`src/rtl/serial_adder.sv`:
```
// Bit-serial adder: one full-adder cell and a carry flop resolve WIDTH bits LSB-first.
// Optional subtract path (A + ~B + 1) is enabled by defining SERIAL_SUB_EN.
module serial_adder #(
  parameter int WIDTH = 8
) (
  input  logic             clk,
  input  logic             rst,
  input  logic             start,
  input  logic [WIDTH-1:0] A,
  input  logic [WIDTH-1:0] B,
  input  logic             cin,
`ifdef SERIAL_SUB_EN
  input  logic             sub,
`endif
  output logic             busy,
  output logic             done,
  output logic [WIDTH-1:0] Sum,
  output logic             Cout
);

  localparam int CNT_W = (WIDTH > 2) ? $clog2(WIDTH) : 1;
  localparam logic [CNT_W-1:0] LAST = CNT_W'(WIDTH - 1);

  typedef enum logic [1:0] {IDLE, RUN, DONE} state_t;

  state_t             state_q;
  logic [WIDTH-1:0]   a_q;
  logic [WIDTH-1:0]   b_q;
  logic [WIDTH-1:0]   res_q;
  logic [CNT_W-1:0]   cnt_q;
  logic               carry_q;
  logic               busy_q;
  logic               done_q;
  logic [WIDTH-1:0]   sum_q;
  logic               cout_q;

  logic [WIDTH-1:0]   b_load_d;
  logic               c_load_d;
  logic               sum_bit_d;
  logic               carry_d;

`ifdef SERIAL_SUB_EN
  // Subtraction reuses the adder: invert B and force the initial carry to 1.
  assign b_load_d = sub ? ~B : B;
  assign c_load_d = sub ? 1'b1 : cin;
`else
  assign b_load_d = B;
  assign c_load_d = cin;
`endif

  assign sum_bit_d = a_q[0] ^ b_q[0] ^ carry_q;
  assign carry_d   = (a_q[0] & b_q[0]) | (carry_q & (a_q[0] ^ b_q[0]));

  always_ff @(posedge clk or posedge rst) begin
    if (rst) begin
      state_q <= IDLE;
      a_q     <= '0;
      b_q     <= '0;
      res_q   <= '0;
      cnt_q   <= '0;
      carry_q <= 1'b0;
      busy_q  <= 1'b0;
      done_q  <= 1'b0;
      sum_q   <= '0;
      cout_q  <= 1'b0;
    end else begin
      done_q <= 1'b0;
      case (state_q)
        IDLE, DONE: begin
          // DONE accepts a new request exactly like IDLE for back-to-back use.
          if (start) begin
            a_q     <= A;
            b_q     <= b_load_d;
            carry_q <= c_load_d;
            cnt_q   <= '0;
            busy_q  <= 1'b1;
            state_q <= RUN;
          end else begin
            state_q <= IDLE;
          end
        end
        RUN: begin
          a_q     <= {1'b0, a_q[WIDTH-1:1]};
          b_q     <= {1'b0, b_q[WIDTH-1:1]};
          carry_q <= carry_d;
          res_q   <= {sum_bit_d, res_q[WIDTH-1:1]};
          cnt_q   <= cnt_q + CNT_W'(1);
          if (cnt_q == LAST) begin
            sum_q   <= {sum_bit_d, res_q[WIDTH-1:1]};
            cout_q  <= carry_d;
            done_q  <= 1'b1;
            busy_q  <= 1'b0;
            state_q <= DONE;
          end
        end
        default: state_q <= IDLE;
      endcase
    end
  end

  assign busy = busy_q;
  assign done = done_q;
  assign Sum  = sum_q;
  assign Cout = cout_q;

endmodule

```
`config.mk`:
```
export PLATFORM = ihp-sg13g2
export DESIGN_NAME = serial_adder
export DESIGN_NICKNAME = d
export VERILOG_FILES = /design/src/rtl/serial_adder.sv
export SDC_FILE = /design/constraint.sdc
export NUM_CORES = 1
export LEC_CHECK = 0
export BUFFER_PORTS_ARGS = -buffer_cell sg13g2_buf_2
export CORE_ASPECT_RATIO = 0.75
export CORE_MARGIN = 20
export CORE_UTILIZATION = 50
export CTS_BUF_LIST = sg13g2_buf_4 sg13g2_buf_8 sg13g2_buf_16
export CTS_CLUSTER_DIAMETER = 40
export DETAILED_ROUTE_END_ITERATION = 16
export GPL_TIMING_DRIVEN = 0
export PLACE_DENSITY = 0.82
export SYNTH_ARGS = -nofsm -noshare
export SYNTH_HDL_FRONTEND = slang
export SYNTH_SLANG_ARGS = --single-unit
```
`constraint.sdc`:
```
create_clock -name clk -period 2.9 [get_ports clk]
set_input_delay 0.29 -clock clk [delete_from_list [all_inputs] [get_ports clk]]
set_output_delay 0.29 -clock clk [all_outputs]
set_load 0.005 [all_outputs]
```
# Yosys cells after proc, flatten, opt, wreduce, memory -nomap -nowiden
# Cells that the tools add are included.
# word_totals
regBits	41
in_bits	20
# classes
bitwise_logic	5
n_addsub	1
muxes	16
reduce_logical	6
eq_ne	5
# ops
op	count
$pmux W8 S2	2
$mux W8	2
$mux W1	6
$pmux W3 S2	1
$ne A2 B2 Y1 const B	2
$pmux W1 S2	2
$pmux W2 S2	1
$reduce_and A2 Y1	2
$add A3 B1 Y3 const B	1
$eq A3 B3 Y1 const B	1
$mux W3	1
$reduce_and A3 Y1	1
$and A1 B1 Y1	2
$eq A2 B1 Y1 const B	1
$eq A2 B2 Y1 const B	1
$logic_not A2 Y1	1
$mux W2	1
$reduce_bool A2 Y1	1
$reduce_or A2 Y1	1
$xor A1 B1 Y1	2
$or A1 B1 Y1	1

# Depth between registers and ports, before layout
# Gate-level depths: netlist (run 1).
# depth
word_depth	4
ltp_mapped	5

# Worst setup path before layout (run 1)
# OpenSTA, ideal clock, no wires.
# synth_path
path_type	in2reg
startpoint	input port start
endpoint	register b_q[0]
path_stages	5
arrival_time_ns	0.714
setup_ns	0.127
slack_ns	2.059
required_ns	2.773
cell_sequence	nor2b_1 buf_2 buf_2 a22oi_1 o21ai_1
# synth_via
elab_chain_cells	2
# synth_rtl
element	line	source
start, declared	8	input logic start,
$ne A2 B2 Y1 (no source line)	-	
$reduce_and A2 Y1 (no source line)	-	
end signal, assigned	73	b_q <= b_load_d;
end signal, assigned	84	b_q <= {1'b0, b_q[WIDTH-1:1]};
end, declared	28	logic [WIDTH-1:0] b_q;
# No other way between the ends.
# A chain may end at the register's enable or synchronous reset.

# Final worst setup path (run 1)
# layout_path
startpoint	register state_q[1]
endpoint	register b_q[7]
# layout_via
elab_chain_cells	4
# layout_rtl
element	line	source
start, declared	26	state_t state_q;
start signal, assigned	56	state_q <= IDLE;
start signal, assigned	77	state_q <= RUN;
start signal, assigned	79	state_q <= IDLE;
$eq A2 B2 Y1 / $logic_not A2 Y1 (equally long branches)	68	case (state_q)
$reduce_or A2 Y1	68	
$ne A2 B2 Y1 (no source line) / $reduce_bool A2 Y1 (equally long branches)	-	
$reduce_and A2 Y1 (no source line)	-	
# Parallel ways exist; a longest one is shown, timed or not.

==> results_tabular.tex, run 1 <==
\begin{tabular}{lr}
\hline
Metric & Value \\
\hline
\multicolumn{2}{l}{\textbf{Outcome}} \\
\quad Outcome & completed \\
\multicolumn{2}{l}{\textbf{Synthesis}} \\
\quad Count of distinct cell types in the synthesized netlist & 20 \\
\quad Summed instance area of the synthesized netlist & 3040 µm² \\
\quad Most used flip-flop cell after synthesis & sg13g2\_dfrbpq\_1 \\
\quad Post-synthesis cell type with the largest combined area & sg13g2\_dfrbpq\_1 \\
\quad Ys Warns & 1 \\
\quad Top cells by area in the synthesized netlist & sg13g2\_dfrbpq\_1 65\%, sg13g2\_mux2\_1 10\%, sg13g2\_o21ai\_1 6.0\% \\
\quad Nets in the synthesized netlist & 162 \\
\quad Share of the yosys chip area belonging to registers & 64.5\% \\
\quad Portion of synthesized cell area occupied by the leading cell type & 64.5\% \\
\quad Mean cell area of the mapped netlist & 21.4 µm² \\
\quad Synthesized flop and latch total & 40 \\
\quad Number of standard cells after synthesis & 142 \\
\multicolumn{2}{l}{\textbf{Min path}} \\
\quad Worst min-delay path category & in -> reg \\
\multicolumn{2}{l}{\textbf{Detailed routing}} \\
\quad Violation count after the first detailed-routing iteration & 90 \\
\quad Wirelength per Cell & 26.3 µm \\
\quad Number of search-and-repair iterations in the first detailed-routing pass & 4 \\
\quad Vias after detailed routing & 1204 \\
\quad Post-route ant nets & 0 \\
\quad Final wirelength & 5.12 mm \\
\quad Residual DRC count & 0 \\
\quad Detailed-route vias per instance & 6.17 \\
\multicolumn{2}{l}{\textbf{Layout}} \\
\quad Layout cell share with drive strength beyond 1 & 24.6\% \\
\quad Count of inserted antenna diode cells & 0 \\
\quad Post-Route Utilization & 61.4\% \\
\quad Total of fill cells in the finished design & 268 \\
\quad Area delta synth->final & 16.6\% \\
\quad Non-filler instance count after layout & 195 \\
\quad Final design area excluding fillers & 3540 µm² \\
\quad Final \#Nets & 217 \\
\multicolumn{2}{l}{\textbf{Power}} \\
\quad Max VDD drop & 0.00247 V \\
\quad Reported leakage power & 165 nW \\
\quad Total power & 1.89 mW \\
\quad Power density cells & 533 nW/µm² \\
\multicolumn{2}{l}{\textbf{Global routing}} \\
\quad Maximum number of pins on one net before global-route repair & 9 \\
\quad Vias in the first global route & 1283 \\
\quad Wire length of the first global-routing pass & 8.05 mm \\
\quad Global routing usage summed across all routing layers & 5.35\% \\
\quad GRT Residual Overflow & 0 \\
\quad Number of antenna violations at the first check in global routing & 0 \\
\multicolumn{2}{l}{\textbf{Clocking}} \\
\quad CTS Root Buffer Type & sg13g2\_buf\_4 \\
\quad Clock Latency Late Sink & 0.22 ns \\
\quad Clock-pin slew on the worst setup and hold paths & 0.04 ns \\
\quad Number of hold buffers added after cts & 0 \\
\quad Setup Buffers After CTS & 0 \\
\quad Buffer depth of the longest clock path & 2 \\
\quad CTS Buf Count & 9 \\
\quad Clock tree from TritonCTS & done \\
\quad Clk sinks & 40 \\
\quad Maximum level of the CTS H-tree & 3 \\
\quad CTS-repair resized insts & 0 \\
\multicolumn{2}{l}{\textbf{Timing}} \\
\quad Least setup slack across all paths after layout & 1.62 ns \\
\quad Max-slew headroom at the worst pin & 91.1\% \\
\quad Smallest hold slack & 0.229 ns \\
\quad Pins Over Slew Limit & 0 \\
\quad Final hold viol count & 0 \\
\quad Post-route minimum period & 1.28 ns \\
\quad Highest clock rate & 781 MHz \\
\quad Slew of the pin with the lowest slew margin & 0.223 ns \\
\quad Max-fanout violation count & 0 \\
\quad Setup Viol. Count Final & 0 \\
\quad Total negative slack for setup checks & 0 ns \\
\quad Share of the cycle needed by the critical path after routing & 44.1\% \\
\quad RSZ-0062 raised after global routing & no \\
\quad Clock Skews & 0.00489 ns \\
\multicolumn{2}{l}{\textbf{Setup path}} \\
\quad Arrival time at the worst endpoint & 1.36 ns \\
\quad Startpoint class of the critical path & flop \\
\quad Setup slack of the most critical reg-to-reg path & 1.62 ns \\
\quad CP Capture Type & flop \\
\quad Required time of the worst setup path & 2.98 ns \\
\quad Critical path class & reg -> reg \\
\quad Biggest fanout along the worst timing path & 8 \\
\multicolumn{2}{l}{\textbf{Floorplan}} \\
\quad Top Ports & 31 \\
\quad Placeable core area & 5770 µm² \\
\quad Initial Utilization & 52.7\% \\
\quad Vertical die dimension & 108 µm \\
\quad Total Die Area & 14000 µm² \\
\quad Standard-cell row count & 17 \\
\quad Die boundary width & 130 µm \\
\quad Number of well taps & 0 \\
\multicolumn{2}{l}{\textbf{Placed design}} \\
\quad Count of input and output buffers & 30 \\
\quad Placed cell count & 186 \\
\quad Area post-placement & 3410 µm² \\
\quad Routability congestion estimate & 0.485 \\
\quad Minimum setup slack after placement & 1.60 ns \\
\quad Detailed Place HPWL & 3.89 mm \\
\multicolumn{2}{l}{\textbf{Flow run}} \\
\quad Maximum capacitance violations & 0 \\
\hline
\end{tabular}
-- state kept, by name, summed over array words and instances (netlist names) --
name     count
b_q          8
busy         1
cnt_q        3
res_q        7
Cout         1
state_q      2
a_q          8
done         1
carry_q      1
Sum          8
-- path summary, 6_finish.rpt --
path | start | to | depth (start not counted)
hold / removal | A[7] | a_q[7] | 3
hold reg to reg | busy | busy | 2
setup reg to reg | state_q[1] | b_q[7] | 7
max in group asynchronous | rst | b_q[4] | 5
setup / recovery | state_q[1] | b_q[7] | 7
min in group asynchronous | rst | busy | 4
-- metal layers --
| layer | wire length, µm | global-route usage [%] | part of all wire [%] |
|---|---|---|---|
| Metal2 | 3040 | 16.2 | 59 |
| Metal3 | 1940 | 6.88 | 38 |
| Metal4 | 139 | 0 | 2.7 |
| Metal5 | 0 | 0 | 0 |
-- cell families (layout without fill, tap and decap cells) --
family / after synthesis / after routing / synth area share [%]
flip-flops: 40 / 40 / 64.5
AO/OA/AOI/OAI: 37 / 37 / 11.9
buffers and inverters: 26 / 79 / 6.33
AND/OR/NAND/NOR: 20 / 20 / 6.15
multiplexers: 17 / 17 / 10.2
XOR/XNOR: 2 / 2 / 0.956
-- cells in the mapped netlist (2+ instances only) --
cell / number
sg13g2_nand2b_1: 2
sg13g2_inv_1: 19
sg13g2_a22oi_1: 14
sg13g2_buf_4: 2
sg13g2_dfrbpq_1: 40
sg13g2_a21oi_1: 3
sg13g2_buf_2: 4
sg13g2_or3_1: 2
sg13g2_nand2_1: 4
sg13g2_o21ai_1: 20
sg13g2_xnor2_1: 2
sg13g2_mux2_1: 17
sg13g2_nor2_1: 2
sg13g2_and2_1: 2
sg13g2_nand3_1: 4
-- final cells by class --
class / instances / area, µm² / area share, %
Sequential cell: 40 / 1960 / 55.3
Buffer: 7 / 88.9 / 2.51
Clock buffer: 9 / 131 / 3.69
Multi-Input combinational cell: 76 / 885 / 25.0
Timing Repair Buffer: 44 / 374 / 10.6
Inverter: 19 / 103 / 2.92
-- power breakdown --
group,internal (mW),switching [mW]
clock,0.114,0.119
combinational,0.252,0.221
sequential,1.09,0.0939
-- worst max-delay path, cell delays in order, from the launching register on --
cell and delay, ns:
sg13g2_dfrbpq_1 0.20, sg13g2_nand2b_1 0.09, sg13g2_buf_4 0.10, sg13g2_buf_1 0.18, sg13g2_nand2_2 0.17, sg13g2_buf_4 0.12, sg13g2_buf_1 0.14, sg13g2_o21ai_1 0.13
-- layout by cell type, fill, tap and decap left out, drive strengths merged --
cell	n
nand2b	2
nand3	4
a21oi	3
or3	2
o21ai	20
xnor2	2
buf	60
inv	19
and3	1
and2	2
dfrbpq	40
mux2	17
nor2	2
nor2b	2
a22oi	14
nand2	5
Note: power is estimated with default switching activity, not from simulation.
==> run 2, diff against run 1 <==
- CORE_UTILIZATION: 50 -> 49
- PLACE_DENSITY: 0.82 -> 0.83
- clock period: 2.9 -> 1.1 ns (I/O delays scaled with it)
==> results_tabular.tex, run 2 (synthesized netlist as in run 1, its figures left out) <==
\begin{tabular}{lr}
\hline
Metric & Value \\
\hline
\multicolumn{2}{l}{\textbf{Layout}} \\
\quad Final design area excluding fillers & 3570 µm² \\
\quad Total of fill cells in the finished design & 289 \\
\quad Total area of multi-input combinational cells & 887 µm² \\
\quad Commonest non-fill, non-tap cell in the layout & sg13g2\_buf\_2 \\
\quad Count of inserted antenna diode cells & 0 \\
\quad Area delta synth->final & 17.6\% \\
\quad Most frequent cells in the layout & 40 x sg13g2\_buf\_2, 39 x sg13g2\_dfrbpq\_1, 20 x sg13g2\_o21ai\_1 \\
\quad Post-Route Utilization & 61.3\% \\
\quad Layout cell share with drive strength beyond 1 & 28.4\% \\
\quad Register Area & 1960 µm² \\
\quad Final \#Nets & 219 \\
\multicolumn{2}{l}{\textbf{Detailed routing}} \\
\quad Final wirelength & 5.18 mm \\
\quad Violation count after the first detailed-routing iteration & 105 \\
\quad Residual DRC count & 0 \\
\quad Detailed-route vias per instance & 6.02 \\
\quad Number of search-and-repair iterations in the first detailed-routing pass & 4 \\
\quad Post-route ant nets & 0 \\
\quad Vias after detailed routing & 1186 \\
\quad Wirelength per Cell & 26.3 µm \\
\multicolumn{2}{l}{\textbf{Placed design}} \\
\quad Area post-placement & 3400 µm² \\
\quad Routability congestion estimate & 0.481 \\
\quad Count of input and output buffers & 30 \\
\quad Detailed Place HPWL & 3.92 mm \\
\multicolumn{2}{l}{\textbf{Outcome}} \\
\quad Outcome & completed \\
\multicolumn{2}{l}{\textbf{Clocking}} \\
\quad Maximum level of the CTS H-tree & 3 \\
\quad Clock tree from TritonCTS & done \\
\quad Buffer depth of the longest clock path & 2 \\
\quad Clk sinks & 40 \\
\quad Number of hold buffers added after cts & 0 \\
\quad CTS Buf Count & 9 \\
\quad Clock-pin slew on the worst setup and hold paths & 0.04 ns \\
\quad Clock Latency Late Sink & 0.22 ns \\
\quad CTS Root Buffer Type & sg13g2\_buf\_4 \\
\multicolumn{2}{l}{\textbf{Timing}} \\
\quad Final hold viol count & 0 \\
\quad Total negative slack for setup checks & 0 ns \\
\quad Setup Viol. Count Final & 0 \\
\quad Highest clock rate & 969 MHz \\
\quad Post-route minimum period & 1.03 ns \\
\quad Max-fanout violation count & 0 \\
\quad Pins Over Slew Limit & 0 \\
\quad Slew of the pin with the lowest slew margin & 0.232 ns \\
\quad Max-slew headroom at the worst pin & 90.8\% \\
\quad RSZ-0062 raised after global routing & no \\
\quad Clock Skews & 0.00488 ns \\
\quad Share of the cycle needed by the critical path after routing & 93.8\% \\
\quad Smallest hold slack & 0.0510 ns \\
\multicolumn{2}{l}{\textbf{Setup path}} \\
\quad Most frequent cell on the critical path & sg13g2\_buf\_1 \\
\quad Buffers plus inverters on the worst setup path & 3 \\
\quad Maximum single-stage delay on the critical path & 0.21 ns \\
\quad Biggest fanout along the worst timing path & 8 \\
\quad Required time of the worst setup path & 1.17 ns \\
\quad Critical path, cell by cell & nor2b\_2 -> buf\_1 -> buf\_2 -> buf\_1 -> a22oi\_1 -> o21ai\_1 \\
\quad Arrival time at the worst endpoint & 1.11 ns \\
\quad CP Capture Type & flop \\
\quad Critical path class & reg -> reg \\
\quad Startpoint class of the critical path & flop \\
\quad Crit-path leading delay family & buffers and inverters \\
\quad Worst-path cell with the longest stage delay & sg13g2\_dfrbpq\_1 \\
\multicolumn{2}{l}{\textbf{Global routing}} \\
\quad Number of antenna violations at the first check in global routing & 0 \\
\quad GRT Residual Overflow & 0 \\
\quad Vias in the first global route & 1240 \\
\quad Maximum number of pins on one net before global-route repair & 9 \\
\quad Wire length of the first global-routing pass & 8.13 mm \\
\quad Global routing usage summed across all routing layers & 5.20\% \\
\multicolumn{2}{l}{\textbf{Floorplan}} \\
\quad Total Die Area & 14200 µm² \\
\quad Vertical die dimension & 108 µm \\
\quad Initial Utilization & 52.1\% \\
\quad Top Ports & 31 \\
\quad Die boundary width & 131 µm \\
\quad Standard-cell row count & 17 \\
\quad Number of well taps & 0 \\
\quad Placeable core area & 5830 µm² \\
\multicolumn{2}{l}{\textbf{Flow run}} \\
\quad Maximum capacitance violations & 0 \\
\multicolumn{2}{l}{\textbf{Power}} \\
\quad Power density cells & 1410 nW/µm² \\
\quad Total power & 5.04 mW \\
\quad Max VDD drop & 0.00790 V \\
\quad Reported leakage power & 164 nW \\
\multicolumn{2}{l}{\textbf{Min path}} \\
\quad Worst min-delay path category & in -> reg \\
\hline
\end{tabular}
run 2: changes by cell type in the layout (fill, tap and decap cells not counted), sizes merged:
cell / previous run / this run
buf: 60 / 62
run 2: final timing paths:
check | start | to | slack, ns | cells past startpoint
max reg2reg | state_q[0] | b_q[5] | 0.07 | 6
min | B[7] | b_q[7] | 0.05 | 3
max | state_q[0] | b_q[5] | 0.07 | 6
max in group asynchronous | rst | Cout | 0.50 | 4
min reg2reg | a_q[4] | a_q[4] | 0.31 | 2
min in group asynchronous | rst | state_q[0] | 0.29 | 3
run 2: through the flow:
stage	std cells	worst slack, ns
floorplan	142	0.0857
CTS	195	0.0132
detailed placement	185	-0.105
global route	197	0.0174
finish	197	0.0677
global placement	172	-0.182
run 2: area by class of cell:
type | instances | share of cell area (%)
Sequential cell | 40 | 54.9
Multi-Input combinational cell | 76 | 24.8
Timing Repair Buffer | 46 | 11.2
Clock buffer | 9 | 3.66
Inverter | 19 | 2.90
Buffer | 7 | 2.49
run 2: tightest hold or removal path, cell delays in order:
cell and delay, ns:
sg13g2_buf_2 0.06, sg13g2_nand2_1 0.03, sg13g2_o21ai_1 0.04
run 2: what timing repair did:
action	in CTS	in global routing
setup buffers	1	2
endpoints found under the setup margin	15	15
pin swaps	1	1
gates resized for setup	3	5
run 2: power breakdown:
| group | internal (mW) | switching, mW |
|---|---|---|
| sequential | 2.88 | 0.253 |
| clock | 0.300 | 0.314 |
| combinational | 0.697 | 0.599 |
run 2: per-layer routing:
metal   track usage, %  part of all wire [%]  routed length, µm
Metal2            14.7                    61               3140
Metal3            7.07                    38               1990
Metal4               0                  0.95                 49
Metal5               0                     0                  0
==> run 3, diff against run 2 <==
- CORE_UTILIZATION: 49 -> 50
- CTS_BUF_LIST: sg13g2_buf_4 sg13g2_buf_8 sg13g2_buf_16 -> sg13g2_buf_4
- PLACE_DENSITY: 0.83 -> 0.85
==> results_tabular.tex, run 3 (synthesized netlist as in run 1, its figures left out) <==
\begin{tabular}{lr}
\hline
Metric & Value \\
\hline
\multicolumn{2}{l}{\textbf{Outcome}} \\
\quad Outcome & completed \\
\multicolumn{2}{l}{\textbf{Detailed routing}} \\
\quad Final wirelength & 5.53 mm \\
\quad Post-route ant nets & 0 \\
\quad Number of search-and-repair iterations in the first detailed-routing pass & 4 \\
\quad Wirelength per Cell & 28.2 µm \\
\quad Vias after detailed routing & 1211 \\
\quad Residual DRC count & 0 \\
\quad Detailed-route vias per instance & 6.18 \\
\quad Violation count after the first detailed-routing iteration & 102 \\
\multicolumn{2}{l}{\textbf{Clocking}} \\
\quad Clock-pin slew on the worst setup and hold paths & 0.04 ns \\
\quad Number of hold buffers added after cts & 0 \\
\quad Clock Latency Late Sink & 0.22 ns \\
\quad Clock tree from TritonCTS & done \\
\quad Buffer depth of the longest clock path & 2 \\
\quad Clk sinks & 40 \\
\quad Maximum level of the CTS H-tree & 3 \\
\quad CTS Buf Count & 9 \\
\quad CTS Root Buffer Type & sg13g2\_buf\_4 \\
\multicolumn{2}{l}{\textbf{Layout}} \\
\quad Most frequent cells in the layout & 39 x sg13g2\_dfrbpq\_1, 36 x sg13g2\_buf\_2, 20 x sg13g2\_o21ai\_1 \\
\quad Area delta synth->final & 17.7\% \\
\quad Final design area excluding fillers & 3580 µm² \\
\quad Final \#Nets & 218 \\
\quad Layout cell share with drive strength beyond 1 & 27.6\% \\
\quad Total of fill cells in the finished design & 270 \\
\quad Total area of multi-input combinational cells & 885 µm² \\
\quad Post-Route Utilization & 62.0\% \\
\quad Register Area & 1960 µm² \\
\quad Commonest non-fill, non-tap cell in the layout & sg13g2\_dfrbpq\_1 \\
\quad Count of inserted antenna diode cells & 0 \\
\multicolumn{2}{l}{\textbf{Power}} \\
\quad Max VDD drop & 0.00962 V \\
\quad Total power & 5.06 mW \\
\quad Power density cells & 1420 nW/µm² \\
\quad Reported leakage power & 163 nW \\
\multicolumn{2}{l}{\textbf{Floorplan}} \\
\quad Die boundary width & 130 µm \\
\quad Standard-cell row count & 17 \\
\quad Placeable core area & 5770 µm² \\
\quad Total Die Area & 14000 µm² \\
\quad Top Ports & 31 \\
\quad Initial Utilization & 52.7\% \\
\quad Vertical die dimension & 108 µm \\
\quad Number of well taps & 0 \\
\multicolumn{2}{l}{\textbf{Timing}} \\
\quad Highest clock rate & 945 MHz \\
\quad Pins Over Slew Limit & 0 \\
\quad Max-fanout violation count & 0 \\
\quad Post-route minimum period & 1.06 ns \\
\quad Share of the cycle needed by the critical path after routing & 96.2\% \\
\quad RSZ-0062 raised after global routing & no \\
\quad Final hold viol count & 0 \\
\quad Clock Skews & 0.00481 ns \\
\quad Slew of the pin with the lowest slew margin & 0.239 ns \\
\quad Setup Viol. Count Final & 0 \\
\quad Max-slew headroom at the worst pin & 90.5\% \\
\multicolumn{2}{l}{\textbf{Global routing}} \\
\quad Maximum number of pins on one net before global-route repair & 9 \\
\quad Vias in the first global route & 1258 \\
\quad Wire length of the first global-routing pass & 8.46 mm \\
\quad Number of antenna violations at the first check in global routing & 0 \\
\quad Global routing usage summed across all routing layers & 5.77\% \\
\quad GRT Residual Overflow & 0 \\
\multicolumn{2}{l}{\textbf{Flow run}} \\
\quad Maximum capacitance violations & 0 \\
\multicolumn{2}{l}{\textbf{Setup path}} \\
\quad Arrival time at the worst endpoint & 1.16 ns \\
\quad Biggest fanout along the worst timing path & 8 \\
\quad Worst-path cell with the longest stage delay & sg13g2\_dfrbpq\_1 \\
\quad Critical path, cell by cell & nor2b\_2 -> and2\_1 -> buf\_8 -> buf\_4 -> mux2\_1 \\
\quad Required time of the worst setup path & 1.20 ns \\
\quad Startpoint class of the critical path & flop \\
\quad Maximum single-stage delay on the critical path & 0.21 ns \\
\quad CP Capture Type & flop \\
\quad Critical path class & reg -> reg \\
\multicolumn{2}{l}{\textbf{Placed design}} \\
\quad Routability congestion estimate & 0.497 \\
\quad Count of input and output buffers & 30 \\
\quad Area post-placement & 3410 µm² \\
\quad Detailed Place HPWL & 4.26 mm \\
\multicolumn{2}{l}{\textbf{Min path}} \\
\quad Worst min-delay path category & in -> reg \\
\hline
\end{tabular}
==> run 3: cell types whose count changed in the layout (fill, tap and decap cells not counted) <==
cell,delta
sg13g2_buf_4,+3
sg13g2_and2_2,-1
sg13g2_buf_2,-4
sg13g2_and2_1,+1
==> run 3: per-layer routing <==
layer   routed length [µm]  track usage (%)  part of all wire (%)
Metal4                 155                0                   2.8
Metal2                3270             16.6                    59
Metal3                2100             7.97                    38
Metal5                   0                0                     0
==> run 3: path summary, 6_finish.rpt <==
kind / from / endpoint / slack [ns] / cells after the start
worst max-delay path: state_q[0] / Sum[7] / 0.04 / 5
worst min-delay path: A[7] / a_q[7] / 0.06 / 3
worst max register to register: state_q[0] / Sum[7] / 0.04 / 5
worst min register to register: busy / busy / 0.29 / 2
max in group asynchronous: rst / a_q[0] / 0.42 / 4
min in group asynchronous: rst / cnt_q[2] / 0.26 / 3
==> run 3: per-stage QoR <==
stage / std cells / TNS, ns / setup slack (ns) / hold slack (ns)
2_1_floorplan: 142 / 0 / 0.0857 / 0.206
3_3_place_gp: 172 / -7.00 / -0.179 / 0.274
3_5_place_dp: 186 / -1.34 / -0.114 / 0.283
4_1_cts: 196 / 0 / 0.00601 / 0.0462
5_1_grt: 196 / 0 / 0.00567 / 0.0545
6_report: 196 / 0 / 0.0421 / 0.0585
==> run 3: final cells by class <==
type / instances / share of cell area, %
inverter: 19 / 2.89
sequential: 40 / 54.8
clock buffer: 9 / 3.65
timing repair buffer: 45 / 11.4
multi-input combinational: 76 / 24.8
buffer: 7 / 2.49
==> run 3: timing repair <==
action                     in CTS  in global routing
pin swaps                       1                  1
setup endpoints to repair      16                 10
setup buffers                   1                  0
resized for setup               4                  5
==> run 3: power by group <==
| group | internal (mW) | switching (mW) | total [mW] |
|---|---|---|---|
| Clock | 0.299 | 0.299 | 0.599 |
| Combinational | 0.697 | 0.630 | 1.33 |
| Sequential | 2.88 | 0.260 | 3.14 |
==> run 3: worst max-delay path: cells and delay by family, from the launching register on <==
family	cells	cell delay [ns]
simple gates	2	0.33
buf+inv	2	0.22
mux	1	0.18
flops	1	0.21
